<file path="src/rtl/alu.sv">
// 32-bit MIPS ALU: combinational result and next-status word, plus a
// write-enabled status register cleared by a synchronous active-low reset.
module alu #(
   parameter int unsigned WIDTH = 32
) (
   input  logic             clk,
   input  logic             rst_n,
   input  logic [WIDTH-1:0] x,
   input  logic [WIDTH-1:0] y,
   input  logic [2:0]       ALUOp,
   input  logic [5:0]       shamt,
   input  logic [WIDTH-1:0] Flag,
   input  logic             FlagWr,
   output logic [WIDTH-1:0] ALUOut,
   output logic [WIDTH-1:0] NFlag,
   output logic [WIDTH-1:0] FlagQ
);

   localparam logic [2:0] OpAdd  = 3'b000;
   localparam logic [2:0] OpSub  = 3'b001;
   localparam logic [2:0] OpAnd  = 3'b010;
   localparam logic [2:0] OpOr   = 3'b011;
   localparam logic [2:0] OpLess = 3'b100;
   localparam logic [2:0] OpB    = 3'b101;
   localparam logic [2:0] OpSar  = 3'b110;
   localparam logic [2:0] OpSll  = 3'b111;

   logic [WIDTH-1:0] sum;
   logic [WIDTH-1:0] diff;
   logic             add_ovf;
   logic             sub_ovf;
   logic [WIDTH-1:0] flag_d;
   logic [WIDTH-1:0] flag_q;

   assign sum  = x + y;
   assign diff = x - y;

   // Signed overflow: result sign disagrees with x when operand signs permit it.
   assign add_ovf = (x[WIDTH-1] == y[WIDTH-1]) && (sum[WIDTH-1] != x[WIDTH-1]);
   assign sub_ovf = (x[WIDTH-1] != y[WIDTH-1]) && (diff[WIDTH-1] != x[WIDTH-1]);

   always_comb begin
      ALUOut = '0;
      NFlag  = Flag;
      case (ALUOp)
         OpAdd: begin
            ALUOut   = sum;
            NFlag[0] = add_ovf;
            NFlag[1] = (sum == '0);
         end
         OpSub: begin
            ALUOut   = diff;
            NFlag[0] = sub_ovf;
            NFlag[1] = (diff == '0);
         end
         OpAnd:  ALUOut = x & y;
         OpOr:   ALUOut = x | y;
         OpLess: ALUOut = {{(WIDTH-1){1'b0}}, ($signed(x) < $signed(y))};
         OpB:    ALUOut = y;
         OpSar:  ALUOut = $unsigned($signed(y) >>> x[4:0]);
         OpSll:  ALUOut = y << shamt[4:0];
         default: ALUOut = '0;
      endcase
   end

   assign flag_d = FlagWr ? NFlag : flag_q;

   always_ff @(posedge clk) begin
      if (!rst_n) begin
         flag_q <= '0;
      end else begin
         flag_q <= flag_d;
      end
   end

   assign FlagQ = flag_q;

endmodule

</file>
<file path="config.mk">
export PLATFORM = ihp-sg13g2
export DESIGN_NAME = alu
export DESIGN_NICKNAME = d
export VERILOG_FILES = /design/src/rtl/alu.sv
export SDC_FILE = /design/constraint.sdc
export NUM_CORES = 1
export LEC_CHECK = 0
export BUFFER_PORTS_ARGS = -buffer_cell sg13g2_buf_2
export CAP_MARGIN = 20
export CORE_UTILIZATION = 40
export DETAILED_ROUTE_END_ITERATION = 8
export MAX_ROUTING_LAYER = Metal4
export SLEW_MARGIN = 20
export SYNTH_ARGS = -nofsm -noshare
export SYNTH_HDL_FRONTEND = slang
export SYNTH_SLANG_ARGS = --single-unit
</file>
<file path="constraint.sdc">
create_clock -name clk -period 3.4 [get_ports clk]
set_input_delay 0.51 -clock clk [delete_from_list [all_inputs] [get_ports clk]]
set_output_delay 0.51 -clock clk [all_outputs]
set_load 0.02 [all_outputs]
</file>
After elaboration in Yosys (flattened, before gate mapping)

Index checks and enable logic that the tools add are counted.

$add $sub $neg: 2
Magnitude comparators: 1
Equality and inequality tests: 11
Shift operators: 2
Muxes and demuxes: 2
Bitwise logic cells: 2
Reductions and logical operators: 5

Operators with widths:

| kind                                                                  | number |
|---|---|
| 32-bit case mux with 8 select lines                                   | 1 |
| 32-bit logical NOT                                                    | 2 |
| 32-bit adder                                                          | 1 |
| 32-bit bitwise AND                                                    | 1 |
| 32-bit < comparator                                                   | 1 |
| 32-bit bitwise OR                                                     | 1 |
| 32-bit by 5-bit left shift with 32-bit output                         | 1 |
| 32-bit by 5-bit >>> shifter with 32-bit output                        | 1 |
| 32-bit subtractor                                                     | 1 |
| 3-bit equality test, second input constant                            | 4 |
| 3-bit by 2-bit equality test with 1-bit output, second input constant | 2 |
| 2-bit case mux with 2 select lines                                    | 1 |
| 3-bit by 1-bit equality test with 1-bit output, second input constant | 1 |
| 3-bit logical NOT                                                     | 1 |
| 1-bit inequality test                                                 | 3 |
| 1-bit logical AND                                                     | 2 |
| 1-bit equality test                                                   | 1 |

Flip-flop bits (word level): 32
Input bits: 108
Output and inout bits: 96
Logic and storage cells: 26

Logic depth before layout (Yosys ltp)

Gate-level depths: netlist of run 1.

Depth in word-level cells: 4
Gate-level depth with buffers: 18
Mapped depth without buffers: 12

Least setup slack after synthesis of run 1

Ideal clock, no wire load.

Path type: input-to-output
Start: input port y[9]
End: output port ALUOut[31]
Arrival time: 2.285 ns
Data required time: 2.890 ns
Slack: 0.605 ns
Stages on the path: 17
Buffers on the path: 5
Path through: buf_8 > xor2_1 > buf_4 > nor4_2 > nand4_1 > a21oi_2 > or3_1 > buf_8 > a21o_2 > buf_8 > a21oi_2 > o21ai_1 > buf_2 > a221oi_1 > nor3_2 > xor2_1 > o21ai_1

Cells in the longest elaborated chain, start to end: 2
Elaborated cells between the ends (all ways): 5
Classes of those cells: add/sub: 2; shift: 2; mux: 1

Ends and longest elaborated chain:

| item                                      | RTL line | RTL |
|---|---|---|
| start, declared                           | 9        | `input logic [WIDTH-1:0] y,` |
| 32-bit subtractor (tied with other cells) | 36       | `assign diff = x - y;` |
| 32-bit case mux with 8 select lines (*)   | 45       | `case (ALUOp)` |
| end, declared                             | 14       | `output logic [WIDTH-1:0] ALUOut,` |

Mark *: on every way between the ends. The rest lies on a longest branch, timed or not.

Worst setup path after layout of run 1

Start: input port x[15]
End: output port NFlag[1]

Cells in the longest elaborated chain, start to end: 3
Elaborated cells between the ends (all ways): 5
Classes of those cells: add/sub: 2; mux: 1; reduce/logical: 2

Ends and longest elaborated chain:

| item                                              | RTL line | RTL |
|---|---|---|
| start, declared                                   | 8        | `input logic [WIDTH-1:0] x,` |
| 32-bit subtractor or 32-bit adder (tied branches) | 36, 35   |  |
| 32-bit logical NOT, on equally long branches      | 54, 49   |  |
| 2-bit case mux with 2 select lines (*)            | 45       |  |
| end, declared                                     | 15       | `output logic [WIDTH-1:0] NFlag,` |

Marked as above.

==> results of run 1 <==
-- cells in the mapped netlist, types with 5 or more instances --
master,number,area (um2)
mux2_1,162,2940
or4_1,5,72.6
nand3_1,35,318
inv_1,48,261
a21o_1,28,356
or2_1,24,218
a221oi_1,60,871
mux4_1,7,267
buf_2,42,381
nor2_2,5,54.4
and3_1,10,127
a22oi_1,21,228
nand2b_1,52,472
nand2_1,173,1260
buf_1,163,1180
xnor2_1,66,958
buf_8,18,425
a21oi_2,7,102
o21ai_1,217,1970
and4_1,5,72.6
nand3b_1,7,88.9
nor3_1,40,363
a21oi_1,150,1360
nor4_2,9,196
dfrbpq_1,32,1570
nand4_1,23,250
buf_4,40,581
xor2_1,26,377
nor2b_1,45,408
nor4_1,16,174
and2_1,69,626
or3_1,10,127
nor2_1,134,973
-- stage by stage --
step | instance area, um2 | utilization | instances | total power, mW
after CTS | 21600 | 0.444 | 2026 | 2.15
after floorplan | 20100 | - | 1796 | 1.49
after global routing | 21900 | 0.449 | 2042 | 2.32
after global placement | 21400 | 0.440 | 2017 | 1.83
final | 21900 | 0.449 | 2042 | 2.20
after detailed placement | 21400 | 0.440 | 2017 | 1.85
-- worst register-to-register path, stage by stage (launching register included) --
cell and delay, ns:
dfrbpq_1 0.18, mux2_1 0.11, and2_1 0.10
-- what timing repair did --
action | 4_1_cts | 5_1_grt
hold buffers | 0 | 0
gates resized for setup | 0 | 29
setup endpoints to repair | 0 | 5
setup buffers | 0 | 16
-- routing by layer --
metal,track usage,share of wire,wire length [um],vias to the layer above
Metal5,-,0,0,-
Metal4,0.00560,0.073,4500,0
Metal3,0.191,0.47,28600,689
Metal2,0.275,0.46,28200,6358
Metal1,-,-,-,6619
-- power by group through the flow --
stage,registers [mW],logic (mW),clock network (mW)
6_report,0.541,1.36,0.296
5_1_grt,0.542,1.46,0.313
2_1_floorplan,0.556,0.935,0
4_1_cts,0.541,1.31,0.296
3_3_place_gp,0.544,1.29,0
3_5_place_dp,0.545,1.31,0
-- final timing paths --
path / end / start
worst max-delay path: NFlag[1] / x[15]
worst min register to register: FlagQ[1] / FlagQ[1]
worst max register to register: FlagQ[28] / FlagQ[28]
worst min-delay path: FlagQ[1] / FlagQ[1]
-- cell type report --
type,instances,area share
flip-flops and latches,32,0.0716
tie cells,32,0.0106
inverters,50,0.0126
clock buffers,9,0.00969
multi-input cells,1418,0.708
repair buffers,501,0.188
-- kinds of logic (layout without fill, tap and decap cells) --
logic type | after synthesis | after routing
compound gates | 484 | 484
xor+xnor | 92 | 92
buf+inv | 314 | 560
flops | 32 | 32
mux | 170 | 170
other cells | 1 | 32
simple gates | 672 | 672
==> flow_results.org, run 1 <==
** Clock network
- Latest clock arrival within the worst-skew pair :: 0.17 ns
- TritonCTS built the clock tree.
- The tree is rooted in a buf_8.
- Sink Count :: 32
- Counting the buffers created by CTS gives 9.
- After clock tree synthesis, the clock-pin slew on the worst setup and hold paths is 0.02 ns.
- CTS built an H-tree with a depth of 3.
- Number of buffers on the longest clock path :: 2

** STA
- The smallest clock period supported by the final layout is computed as 3.37 ns.
- The worst pin sits at a relative slew slack of 0.694.
- The number of pins exceeding their max-slew limit in the final report came to 0.
- Setup total negative slack on the finished layout was measured at 0 ns.
- The max-fanout violation count was 0.
- Endpoints failing setup :: 0
- Worst hold slack after final layout :: 0.345 ns
- Across all setup checks in the final design, the least slack found is 0.0329 ns.
- Across the routed clock network, the largest skew measured is 0 ns.
- Setup repair after global routing missed its margin :: true
- Final hold violations :: 0
- Of the available clock period, the critical path in the final layout requires 0.990.
- Worst Tran Pin Value :: between 0.7 and 0.8 ns
- Highest Clock Rate :: 297 MHz

** Setup path
- Of all nets on the critical path, the largest fanout is 8.
- The critical path contains buffers and inverters numbering 5 combined.
- The critical path in this run is classified as in -> out.
- In this run the number of cells on the critical path is 16.
- Cell family with the largest share of critical-path delay :: simple AND/OR/NAND/NOR gates
- Among all stages on the critical path, the largest delay is contributed by a221oi_1.
- Register-to-register setup slack :: 2.89 ns
- For the worst setup path, the data arrival time is 2.86 ns.
- Worst EP required :: just under 3 ns
- The worst setup path is launched from an input port.
- Setup crit end kind :: output pin
- Slowest stage delay, CP :: 0.30 ns
- Cells along the critical path :: buf_2, inv_1, o21ai_1, a221oi_1, nand4_1, or3_2, a221oi_1, nor4_2, a221oi_1, nand4_1, buf_2, nor4_2, nand4_1, buf_2, nand3_1, buf_2
- Number of cells on the worst reg-to-reg path :: 2
- The cell that appears most often on the critical path is buf_2.

** Layout
- In the final layout, the multi-input gates occupy 15,500 um2.
- Number of fill cells :: approximately 3,200
- The register with the most flip-flops in the layout has 32 of them.
- The repair_antennas step left the layout with diodes totalling 0.
- Most common cell after layout, fill and taps aside :: buf_1
- Of the cells placed in the final design, the portion with a size suffix greater than 1 is 0.145.
- Relative to the synthesized area, the layout overhead comes to 10.3%.
- In the final layout, flip-flops and latches occupy 1570 um2.
- Most frequent cells in the layout :: 266 x buf_1, 230 x buf_2, 217 x o21ai_1
- Total Nets Final :: roughly 2,200

** GRT
- First-pass GRT wire length :: 90,000 um
- Entering global routing, the biggest net connects 9 pins.
- Total global routing overflow :: 0
- The number of antenna violations at the first check in global routing is 0.
- Gr usage total :: 0.160
- The number of global-route vias before repair was 13,100.

** Placed design
- At the end of routability-driven placement, the weighted congestion stood at 0.714.
- Worst setup timing slack at the placement stage :: 0.0467 ns
- Summed over all nets, the half-perimeter wirelength after detailed placement is 52,700 um.
- The count of buffers added on input and output ports is 202.

** Yosys
- Yosys reg bits :: 32
- After synthesis, the mean cell area works out to 11.3 um2.
- Synthesis handed over a netlist of ~1,800 instances.
- Warnings from Yosys :: 1
- Of the total synthesized cell area, the portion taken by XOR and XNOR cells is 0.0672.
- The complex-gate fraction of the synthesized area is 0.247.
- After synthesis, the netlist uses 42 different library cells.
- The mapped netlist covers around 20,000 um2.
- Share of synthesized cell area in and, or, nand and nor gates :: 0.299
- By area, the combinational part of the netlist is dominated by simple AND/OR/NAND/NOR gates.
- Part of the Yosys area used for sequential elements :: 0.0789
- Multiplexer fraction of the synthesized cell area :: 0.162
- In the synthesized netlist the dominant register cell turns out to be dfrbpq_1.

** Route
- Summed over all layers, the routed wires come to 61,200 um.
- Vias per std cell :: 6.69
- Dividing the detail-routed wire length by the instance count gives around 30 um.
- Via total after detailed routing :: roughly 14,000
- In this run, the number of DRC markers left after iteration 0 of detailed routing was 1,155.
- The count of nets left with antenna violations once routing finished came out at 0.
- DR pass1 iterations :: 5
- DRC violation count after routing :: 0

** Pwr
- Net switching power of the design :: 924 uW
- Of the total power, the clock network draws 0.135.
- Power spread over the standard cell area amounts to 100 nW/um2.
- Max IR drop VDD :: approximately 1500 uV
- Part of the power in combinational logic :: 0.619
- Power share of the sequential group :: 0.246
- Cell internal power dissipation :: approximately 1.3 mW
- Summed over all cells, the static leakage comes to approximately 1700 nW.
- Of the total power, the share spent switching nets is 0.421.

** Floorplan
- The die is 258 um wide.
- Initial cell density of the core :: 0.408
- Die outline area :: 66,500 um2
- Tap insertion was completed with 0 tapcells.
- During I/O placement, the number of pins put on the boundary was 204.
- The die is 258 um tall.
- Core Region :: 48,700 um2
- Number of placement rows :: 58

** Outcome
- The run finished with clean final reports.

** Worst hold path
- In this run the worst hold path is classified as reg -> reg.
- Instance count along the most critical hold path :: 2

** Flow run
- Max_cap viols :: 0
Power figures use the tool's default switching activity.
==> inputs of run 2 (changes only) <==
--- a/config.mk
+++ b/config.mk
@@ -9,2 +9,4 @@
 export CAP_MARGIN = 20
+export CELL_PAD_IN_SITES_DETAIL_PLACEMENT = 1
+export CELL_PAD_IN_SITES_GLOBAL_PLACEMENT = 1
 export CORE_UTILIZATION = 40
@@ -12,2 +14,3 @@
 export MAX_ROUTING_LAYER = Metal4
+export PLACE_DENSITY_LB_ADDON = 0.1
 export SLEW_MARGIN = 20
--- a/constraint.sdc
+++ b/constraint.sdc
@@ -3,2 +3,2 @@
 set_output_delay 0.51 -clock clk [all_outputs]
-set_load 0.02 [all_outputs]
+set_load 0.005 [all_outputs]
==> run 2 against run 1 <==
  * The flow now finishes with violations (negative setup slack)
  * First-iteration DRC count decreased by 13%
  * Via count increased by 2.2%
  * Clock skew unchanged
  * Largest cell class unchanged
==> flow_results.org, run 2 (synthesis gave the netlist of run 1 again) <==
** Outcome
- The run finished, with violations left.
- The checks that failed: negative setup slack.

** GRT
- First-pass GRT wire length :: 99,500 um (+11%)
- The number of global-route vias before repair came to 13,600 (+4.2%).
- Gr usage total :: 0.180 (+0.0201)
- The number of antenna violations at the first check in global routing came to 0 (unchanged).
- Largest net degree at the start of global routing :: 9 (unchanged)
- Metal4 track utilization from global routing :: 0.000782 (-0.00482)
- Metal2 usage in global routing :: 0.316 (+0.0405)
- Most crowded layer after global routing :: Metal2
- GR Util Metal3 :: 0.215 (+0.0238)
- Total global routing overflow :: 0 (unchanged)

** Route
- The total number of vias came to 14,000 (+2.2%).
- DRC violation count after routing :: 0 (unchanged)
- Starting DRC count in detailed routing :: 1,008 (-13%)
- DR pass1 iterations :: 7 (+2)
- The number of nets still failing antenna checks after routing was 0 (unchanged).
- The ratio of routed vias to standard cells is 6.63 (-0.94%).
- The sum of routed wire length over all layers came to 70,600 um (+15%).
- DR WL/cell :: 33.5 um (+12%)

** Layout
- Leaving out fill and tap cells, the most frequent cell in the layout is buf_1.
- Number of fill cells :: 3,859 (+19%)
- Number of flip-flops in the largest register :: 32 (unchanged)
- The finished layout cell area was 22,600 um2 (+3.1%).
- ANT cells :: 0 (unchanged)
- The count of nets after finishing came to 2,216 (+3.0%).
- The share of the core filled with cells is 0.464 (+0.0141).
- Synth-to-Final Area Change :: 13.7%
- The top cell types in the final layout, fill and taps aside, are 313 x buf_1, 233 x buf_2, 217 x o21ai_1.
- Fraction of final layout cells sized beyond drive strength 1 :: 0.152 (+0.00747)

** Worst hold path
- The number of cells traversed by the worst hold path is 2 (unchanged).
- Type of the tightest min-delay check :: reg -> reg
- Hold path start :: FlagQ[1]
- WHS Endpoint :: FlagQ[1]

** Pwr
- Cell internal power dissipation :: 1.30 mW (+2.3%)
- Total power divided by cell area :: 98.6 nW/um2 (-1.7%)
- The sequential fraction of design power is 0.243 (-0.003).
- The net switching power of the design came to 925 uW (+0.13%).
- Part of the power in combinational logic :: 0.620 (about the same)
- The proportion of power drawn by the clock network came to 0.137 (+0.002).
- The static leakage is 1520 nW (-13%).
- The fraction of power spent switching nets is 0.416 (-0.00510).
- The maximum resistive drop on vdd came to 3650 uV (+150%).

** STA
- Setup repair after global routing could not meet its margin everywhere.
- The number of pins exceeding their max-slew limit in the final report was 0 (unchanged).
- The worst clock skew was 0 ns (unchanged).
- Worst Tran Pin Value :: 0.475 ns (-0.294 ns)
- Max-fanout violation count :: 0 (unchanged)
- The least setup slack across all paths after layout is -0.151 ns (-0.184 ns).
- The number of hold violations in the final report came to 0 (unchanged).
- The maximum operating frequency was 282 MHz (-5.2%).
- The relative slew slack is 0.811 (+0.117).
- The final count of negative-setup-slack endpoints was 1 (+1).
- Min cycle time layout :: 3.55 ns (+0.184 ns)
- The sum of negative setup slack came to -0.151 ns (-0.151 ns).
- Post-route clock period utilization :: 1.04 (+0.0541)

** Setup path
- Critical register-to-register path startpoint :: FlagQ[31]
- The worst-case register-to-register setup slack was 2.89 ns (about the same).
- The cell that appears most often on the critical path is buf_1.
- Reg2Reg Capture Point :: FlagQ[31]
- The slowest stage of the critical path belongs to the cell a21o_1.
- Slowest stage delay, CP :: 0.14 ns (-0.16 ns)
- The critical path is of the in -> out type.
- STA classifies the critical path startpoint as an input port.
- Worst EP required :: 2.89 ns (about the same)
- The kind of cell with the highest combined delay along the critical path is buffers and inverters.
- The count of buffer and inverter cells on the critical path was 24 (+19).
- Maximum fanout encountered on the critical timing path :: 5 (-3)
- Data arrival time of the worst path :: 3.04 ns (+0.18 ns)
- Setup crit end kind :: output pin
- The number of cell instances on the worst register-to-register path came to 2 (unchanged).

** Floorplan
- The placement row count came to 58 (unchanged).
- The die area is 66,500 um2 (unchanged).
- The boundary pin count came to 204 (unchanged).
- The count of inserted tapcells is 0 (unchanged).
- Die W :: 258 um (unchanged)
- The core outline area was 48,700 um2 (unchanged).
- The effective utilization at floorplan is 0.408 (unchanged).
- Floorplan die height :: 258 um (unchanged)

** Flow run
- The number of max-capacitance violations reported is 0 (unchanged).

** Clock network
- Latest clock arrival within the worst-skew pair :: 0.17 ns (about the same)
- Sink Count :: 32 (unchanged)
- The clock input transition at the sequential cells of the worst setup and hold paths is 0.03 ns (about the same).
- Post-CTS Hold Fix Bufs :: 0 (unchanged)
- CTS tree :: built
- The maximum buffer depth of the clock tree is 2 (unchanged).
- The root buffer cell chosen for the clock tree is buf_8.
- Total CTS buffers :: 9 (unchanged)
- The maximum level of the CTS H-tree was 3 (unchanged).

** Placed design
- The last weighted congestion value of the routability-driven placer is 0.663 (-7.2%).
- The half-perimeter wire length of the detailed placement result is 59,600 um (+13%).
- The total cell area at the placement stage was 21,400 um2 (-0.11%).
- Buffers added on ports :: 202 (unchanged)
==> run 2: cell count changes in the layout (fill, tap and decap cells not counted), sizes merged <==
cell / change
buf: +64
==> run 2: layout make-up <==
cell class                      instances  area, um2  area share
Tie cell                               32        232      0.0103
Timing Repair Buffer                  565       4760       0.211
Sequential cell                        32       1570      0.0694
Inverter                               50        276      0.0122
Multi-Input combinational cell       1418      15500       0.688
Clock buffer                            9        212     0.00940
==> run 2: worst min-delay path, cell delays in order, from the launching register on <==
cell and delay (ns):
dfrbpq_1 0.18, o21ai_1 0.08, a21oi_1 0.03
==> run 2: how the worst max path moves through the flow <==
stage          from   endpoint  slack (ns)  depth (start not counted)
3_3_place_gp   x[0]   NFlag[1]       -0.06                         18
2_1_floorplan  y[9]   NFlag[0]        0.64                         17
4_1_cts        x[0]   NFlag[1]       0.002                         18
5_1_grt        x[0]  ALUOut[2]       -0.31                         31
6_report       x[0]  ALUOut[2]       -0.15                         31
3_5_place_dp   x[2]   NFlag[1]       -0.11                         16
==> run 2: power groups by stage <==
| stage | clock [mW] | combinational (mW) | sequential (mW) |
|---|---|---|---|
| 2_1_floorplan | 0 | 0.893 | 0.544 |
| 3_3_place_gp | 0 | 1.28 | 0.545 |
| 3_5_place_dp | 0 | 1.30 | 0.546 |
| 4_1_cts | 0.314 | 1.31 | 0.542 |
| 5_1_grt | 0.332 | 1.50 | 0.543 |
| 6_report | 0.304 | 1.38 | 0.541 |
==> run 2: metrics by stage <==
step / total power, mW / instances / setup WS [ns] / hold slack, ns
2_1_floorplan: 1.44 / 1796 / 0.643 / 0.303
3_3_place_gp: 1.82 / 2012 / -0.0606 / 0.320
3_5_place_dp: 1.84 / 2012 / -0.112 / 0.323
4_1_cts: 2.16 / 2026 / 0.00237 / 0.334
5_1_grt: 2.37 / 2106 / -0.311 / 0.349
6_report: 2.23 / 2106 / -0.151 / 0.326
==> run 2: routing by layer <==
metal	wire length, um	vias up
Metal4	4030	0
Metal2	35000	6701
Metal3	31600	533
Metal1	-	6728
Metal5	0	-
==> run 2: what timing repair did <==
item | in CTS | in global routing
setup buffers | 5 | 82
setup endpoints to repair | 1 | 5
resized for setup | 5 | 58
pin swaps | 8 | 47
==> inputs of run 3 (changes only) <==
- clock period: 3.4 -> 3.75 ns (I/O delays scaled with it)
==> run 3 against run 2 <==
  * The flow now finishes without violations
  * Highest routed layer unchanged
  * Combinational power decreased by 14%
  * Largest cell class unchanged
  * Die area unchanged
  * Critical path depth decreased by 16
  * Register-to-register slack improved by 0.35 ns
  * Sequential share of layout area increased by 0.46 points
  * Utilization decreased by 2.9 points
  * Setup slack improved by 0.35 ns
  * Via count decreased by 5.9%
  * Hold slack improved by 0.030 ns
==> flow_results.org, run 3 (synthesis gave the netlist of run 1 again) <==
** Outcome
- Result of the run :: completed

** STA
- Worst Tran Pin Value :: 0.594 ns (+0.119 ns)
- Highest Clock Rate :: 282 MHz
- Subtracting the final worst setup slack from the clock period gives 3.55 ns.
- The number of hold violations in the final report is 0 (unchanged).
- Post-route worst setup slack :: 0.200 ns (+0.351 ns)
- Endpoints failing setup :: 0 (-1)
- Final max-slew violation count :: 0 (unchanged)
- The max-fanout violation count came to 0 (unchanged).
- Fin Clk Skew :: 0 ns (unchanged)
- The sum of negative setup slack is 0 ns (+0.151 ns).
- The relative slew slack is 0.763 (-0.0473).
- Post-route clock period utilization :: 0.947

** Layout
- The number of antenna cells inserted came to 0 (unchanged).
- The number of fill cells in the layout came to 3,869 (+0.26%).
- Synth-to-Final Area Change :: 6.69%
- The count of nets after finishing is 2,070 (-6.6%).
- The finished layout cell area is 21,200 um2 (-6.2%).
- In the layout the commonest cells are 217 x o21ai_1, 217 x buf_2, 202 x buf_1.
- Final cell count without fillers :: 1,960 (-6.9%)
- Final core utilization :: 0.435 (-0.0287)
- Number of flip-flops in the largest register :: 32 (unchanged)
- The fraction of final layout cells with drive strength greater than 1 was 0.137 (-0.0152).

** Floorplan
- Die outline area :: 66,500 um2 (unchanged)
- The horizontal die dimension came to 258 um (unchanged).
- Number of placement rows :: 58 (unchanged)
- Floorplan die height :: 258 um (unchanged)
- The count of inserted tapcells was 0 (unchanged).
- # IOs :: 204 (unchanged)
- Initial cell density of the core :: 0.408 (unchanged)
- The core outline area came to 48,700 um2 (unchanged).

** Placed design
- The number of placed cells counting well taps was 1,943 (-3.4%).
- Final HPWL DP :: 58,500 um (-1.8%)
- The total of buffers placed on input and output ports is 202 (unchanged).
- Cell Area, Placed :: 20,800 um2 (-2.7%)
- Worst setup timing slack at the placement stage :: -0.0489 ns (+0.0633 ns)
- Routability cong. :: 0.651 (-1.8%)

** Route
- The routed length on Metal4 is 2680 um (-33%).
- Vias per std cell :: 6.70 (+1.1%)
- The sum of routed wire length over all layers came to 67,400 um (-4.5%).
- The routed length on Metal3 was 30,700 um (-2.7%).
- The first-iteration detailed-routing DRC count came to 909 (-9.8%).
- The total iterations of the first detailed-routing run is 5 (-2).
- The average wire per standard cell came to 34.4 um (+2.6%).
- Number of nets with antenna violations after routing :: 0 (unchanged)
- Wl on Metal2 :: 34,000 um (-2.8%)
- The total number of vias was 13,100 (-5.9%).
- The detailed-route DRC error count is 0 (unchanged).

** GRT
- The global-route usage over all layers came to 0.178 (-0.00216).
- First-pass GRT wire length :: 98,200 um (-1.4%)
- Most crowded layer after global routing :: Metal2
- Largest net degree at the start of global routing :: 9 (unchanged)
- Metal2 usage in global routing :: 0.309 (-0.00684)
- Metal4 track utilization from global routing :: 0.00254 (+0.00176)
- GR Util Metal3 :: 0.213 (-0.00155)
- The leftover overflow at the end of global routing came to 0 (unchanged).
- The number of global-route vias before repair is 13,400 (-1.5%).
- Antenna violations before repair :: 0 (unchanged)

** Clock network
- Total CTS buffers :: 9 (unchanged)
- Clock transition at the register clock pins on the worst setup and hold paths after CTS :: 0.03 ns (about the same)
- Number of buffers on the longest clock path :: 2 (unchanged)
- Sink Count :: 32 (unchanged)
- In this run the clock root is driven by a buf_8.
- CTS tree :: built
- The maximum level of the CTS H-tree came to 3 (unchanged).
- Latest clock arrival within the worst-skew pair :: 0.17 ns (about the same)
- The quantity of hold-fixing buffers added after cts was 0 (unchanged).

** Setup path
- The worst setup path is launched from an input port.
- Data arrival time of the worst path :: 2.99 ns (-0.05 ns)
- The critical path required time came to 3.19 ns (+0.30 ns).
- The largest fanout of any net on the critical path was 8 (+3).
- Critical Setup Path Class :: in -> out
- Setup crit end kind :: output pin

** Pwr
- The maximum resistive drop on vdd came to 2260 uV (-38%).
- Total power divided by cell area :: 91.9 nW/um2 (-6.8%)
- The static leakage was 1610 nW (+6.1%).

** Worst hold path
- In this run the worst hold path is classified as reg -> reg.

** Flow run
- The number of max-capacitance violations reported came to 0 (unchanged).
==> run 3: final timing paths <==
kind	start	cells after the start	slack (ns)	end
worst max-delay path	y[14]	15	0.20	NFlag[1]
worst min-delay path	FlagQ[0]	2	0.36	FlagQ[0]
worst max register to register	FlagQ[31]	2	3.24	FlagQ[31]
worst min register to register	FlagQ[0]	2	0.36	FlagQ[0]
==> run 3: metrics by stage <==
stage	hold WS, ns	total power [mW]
2_1_floorplan	0.303	1.30
3_3_place_gp	0.321	1.63
3_5_place_dp	0.344	1.64
4_1_cts	0.354	1.93
5_1_grt	0.371	2.08
6_report	0.356	1.95
==> run 3: area by class of cell <==
class,count,area [um2],area share
clock buffer,9,212,0.0100
multi-input combinational,1418,15500,0.730
timing repair buffer,419,3430,0.162
tie,32,232,0.0110
sequential,32,1570,0.0740
inverter,50,276,0.0130
==> run 3: worst max-delay path: stages <==
cell      delay [ns]
buf_2           0.06
buf_1           0.15
nand2b_1        0.12
o21ai_1         0.06
a221oi_1        0.27
nand4_1         0.17
or3_1           0.26
a221oi_1        0.19
nor4_1          0.14
a221oi_1        0.12
nand4_1         0.29
nor4_2          0.23
nand4_1         0.19
nand3_1         0.09
buf_2           0.09
==> run 3: what timing repair did <==
action / CTS / global route
setup endpoints to repair: 1 / 1
gates resized for setup: 1 / 11
setup buffers: 0 / 8
pin swaps: 0 / 11
==> run 3: power by group <==
part	switching, mW	total, mW	internal [mW]
Combinational	0.710	1.18	0.470
Clock	0.100	0.277	0.176
Sequential	0.00602	0.491	0.485
Total	0.816	1.95	1.13
==> run 3: per-layer routing <==
layer / vias to the layer above / part of all wire
Metal3: 385 / 0.46
Metal5: - / 0
Metal2: 6319 / 0.50
Metal4: 0 / 0.040
Metal1: 6436 / -
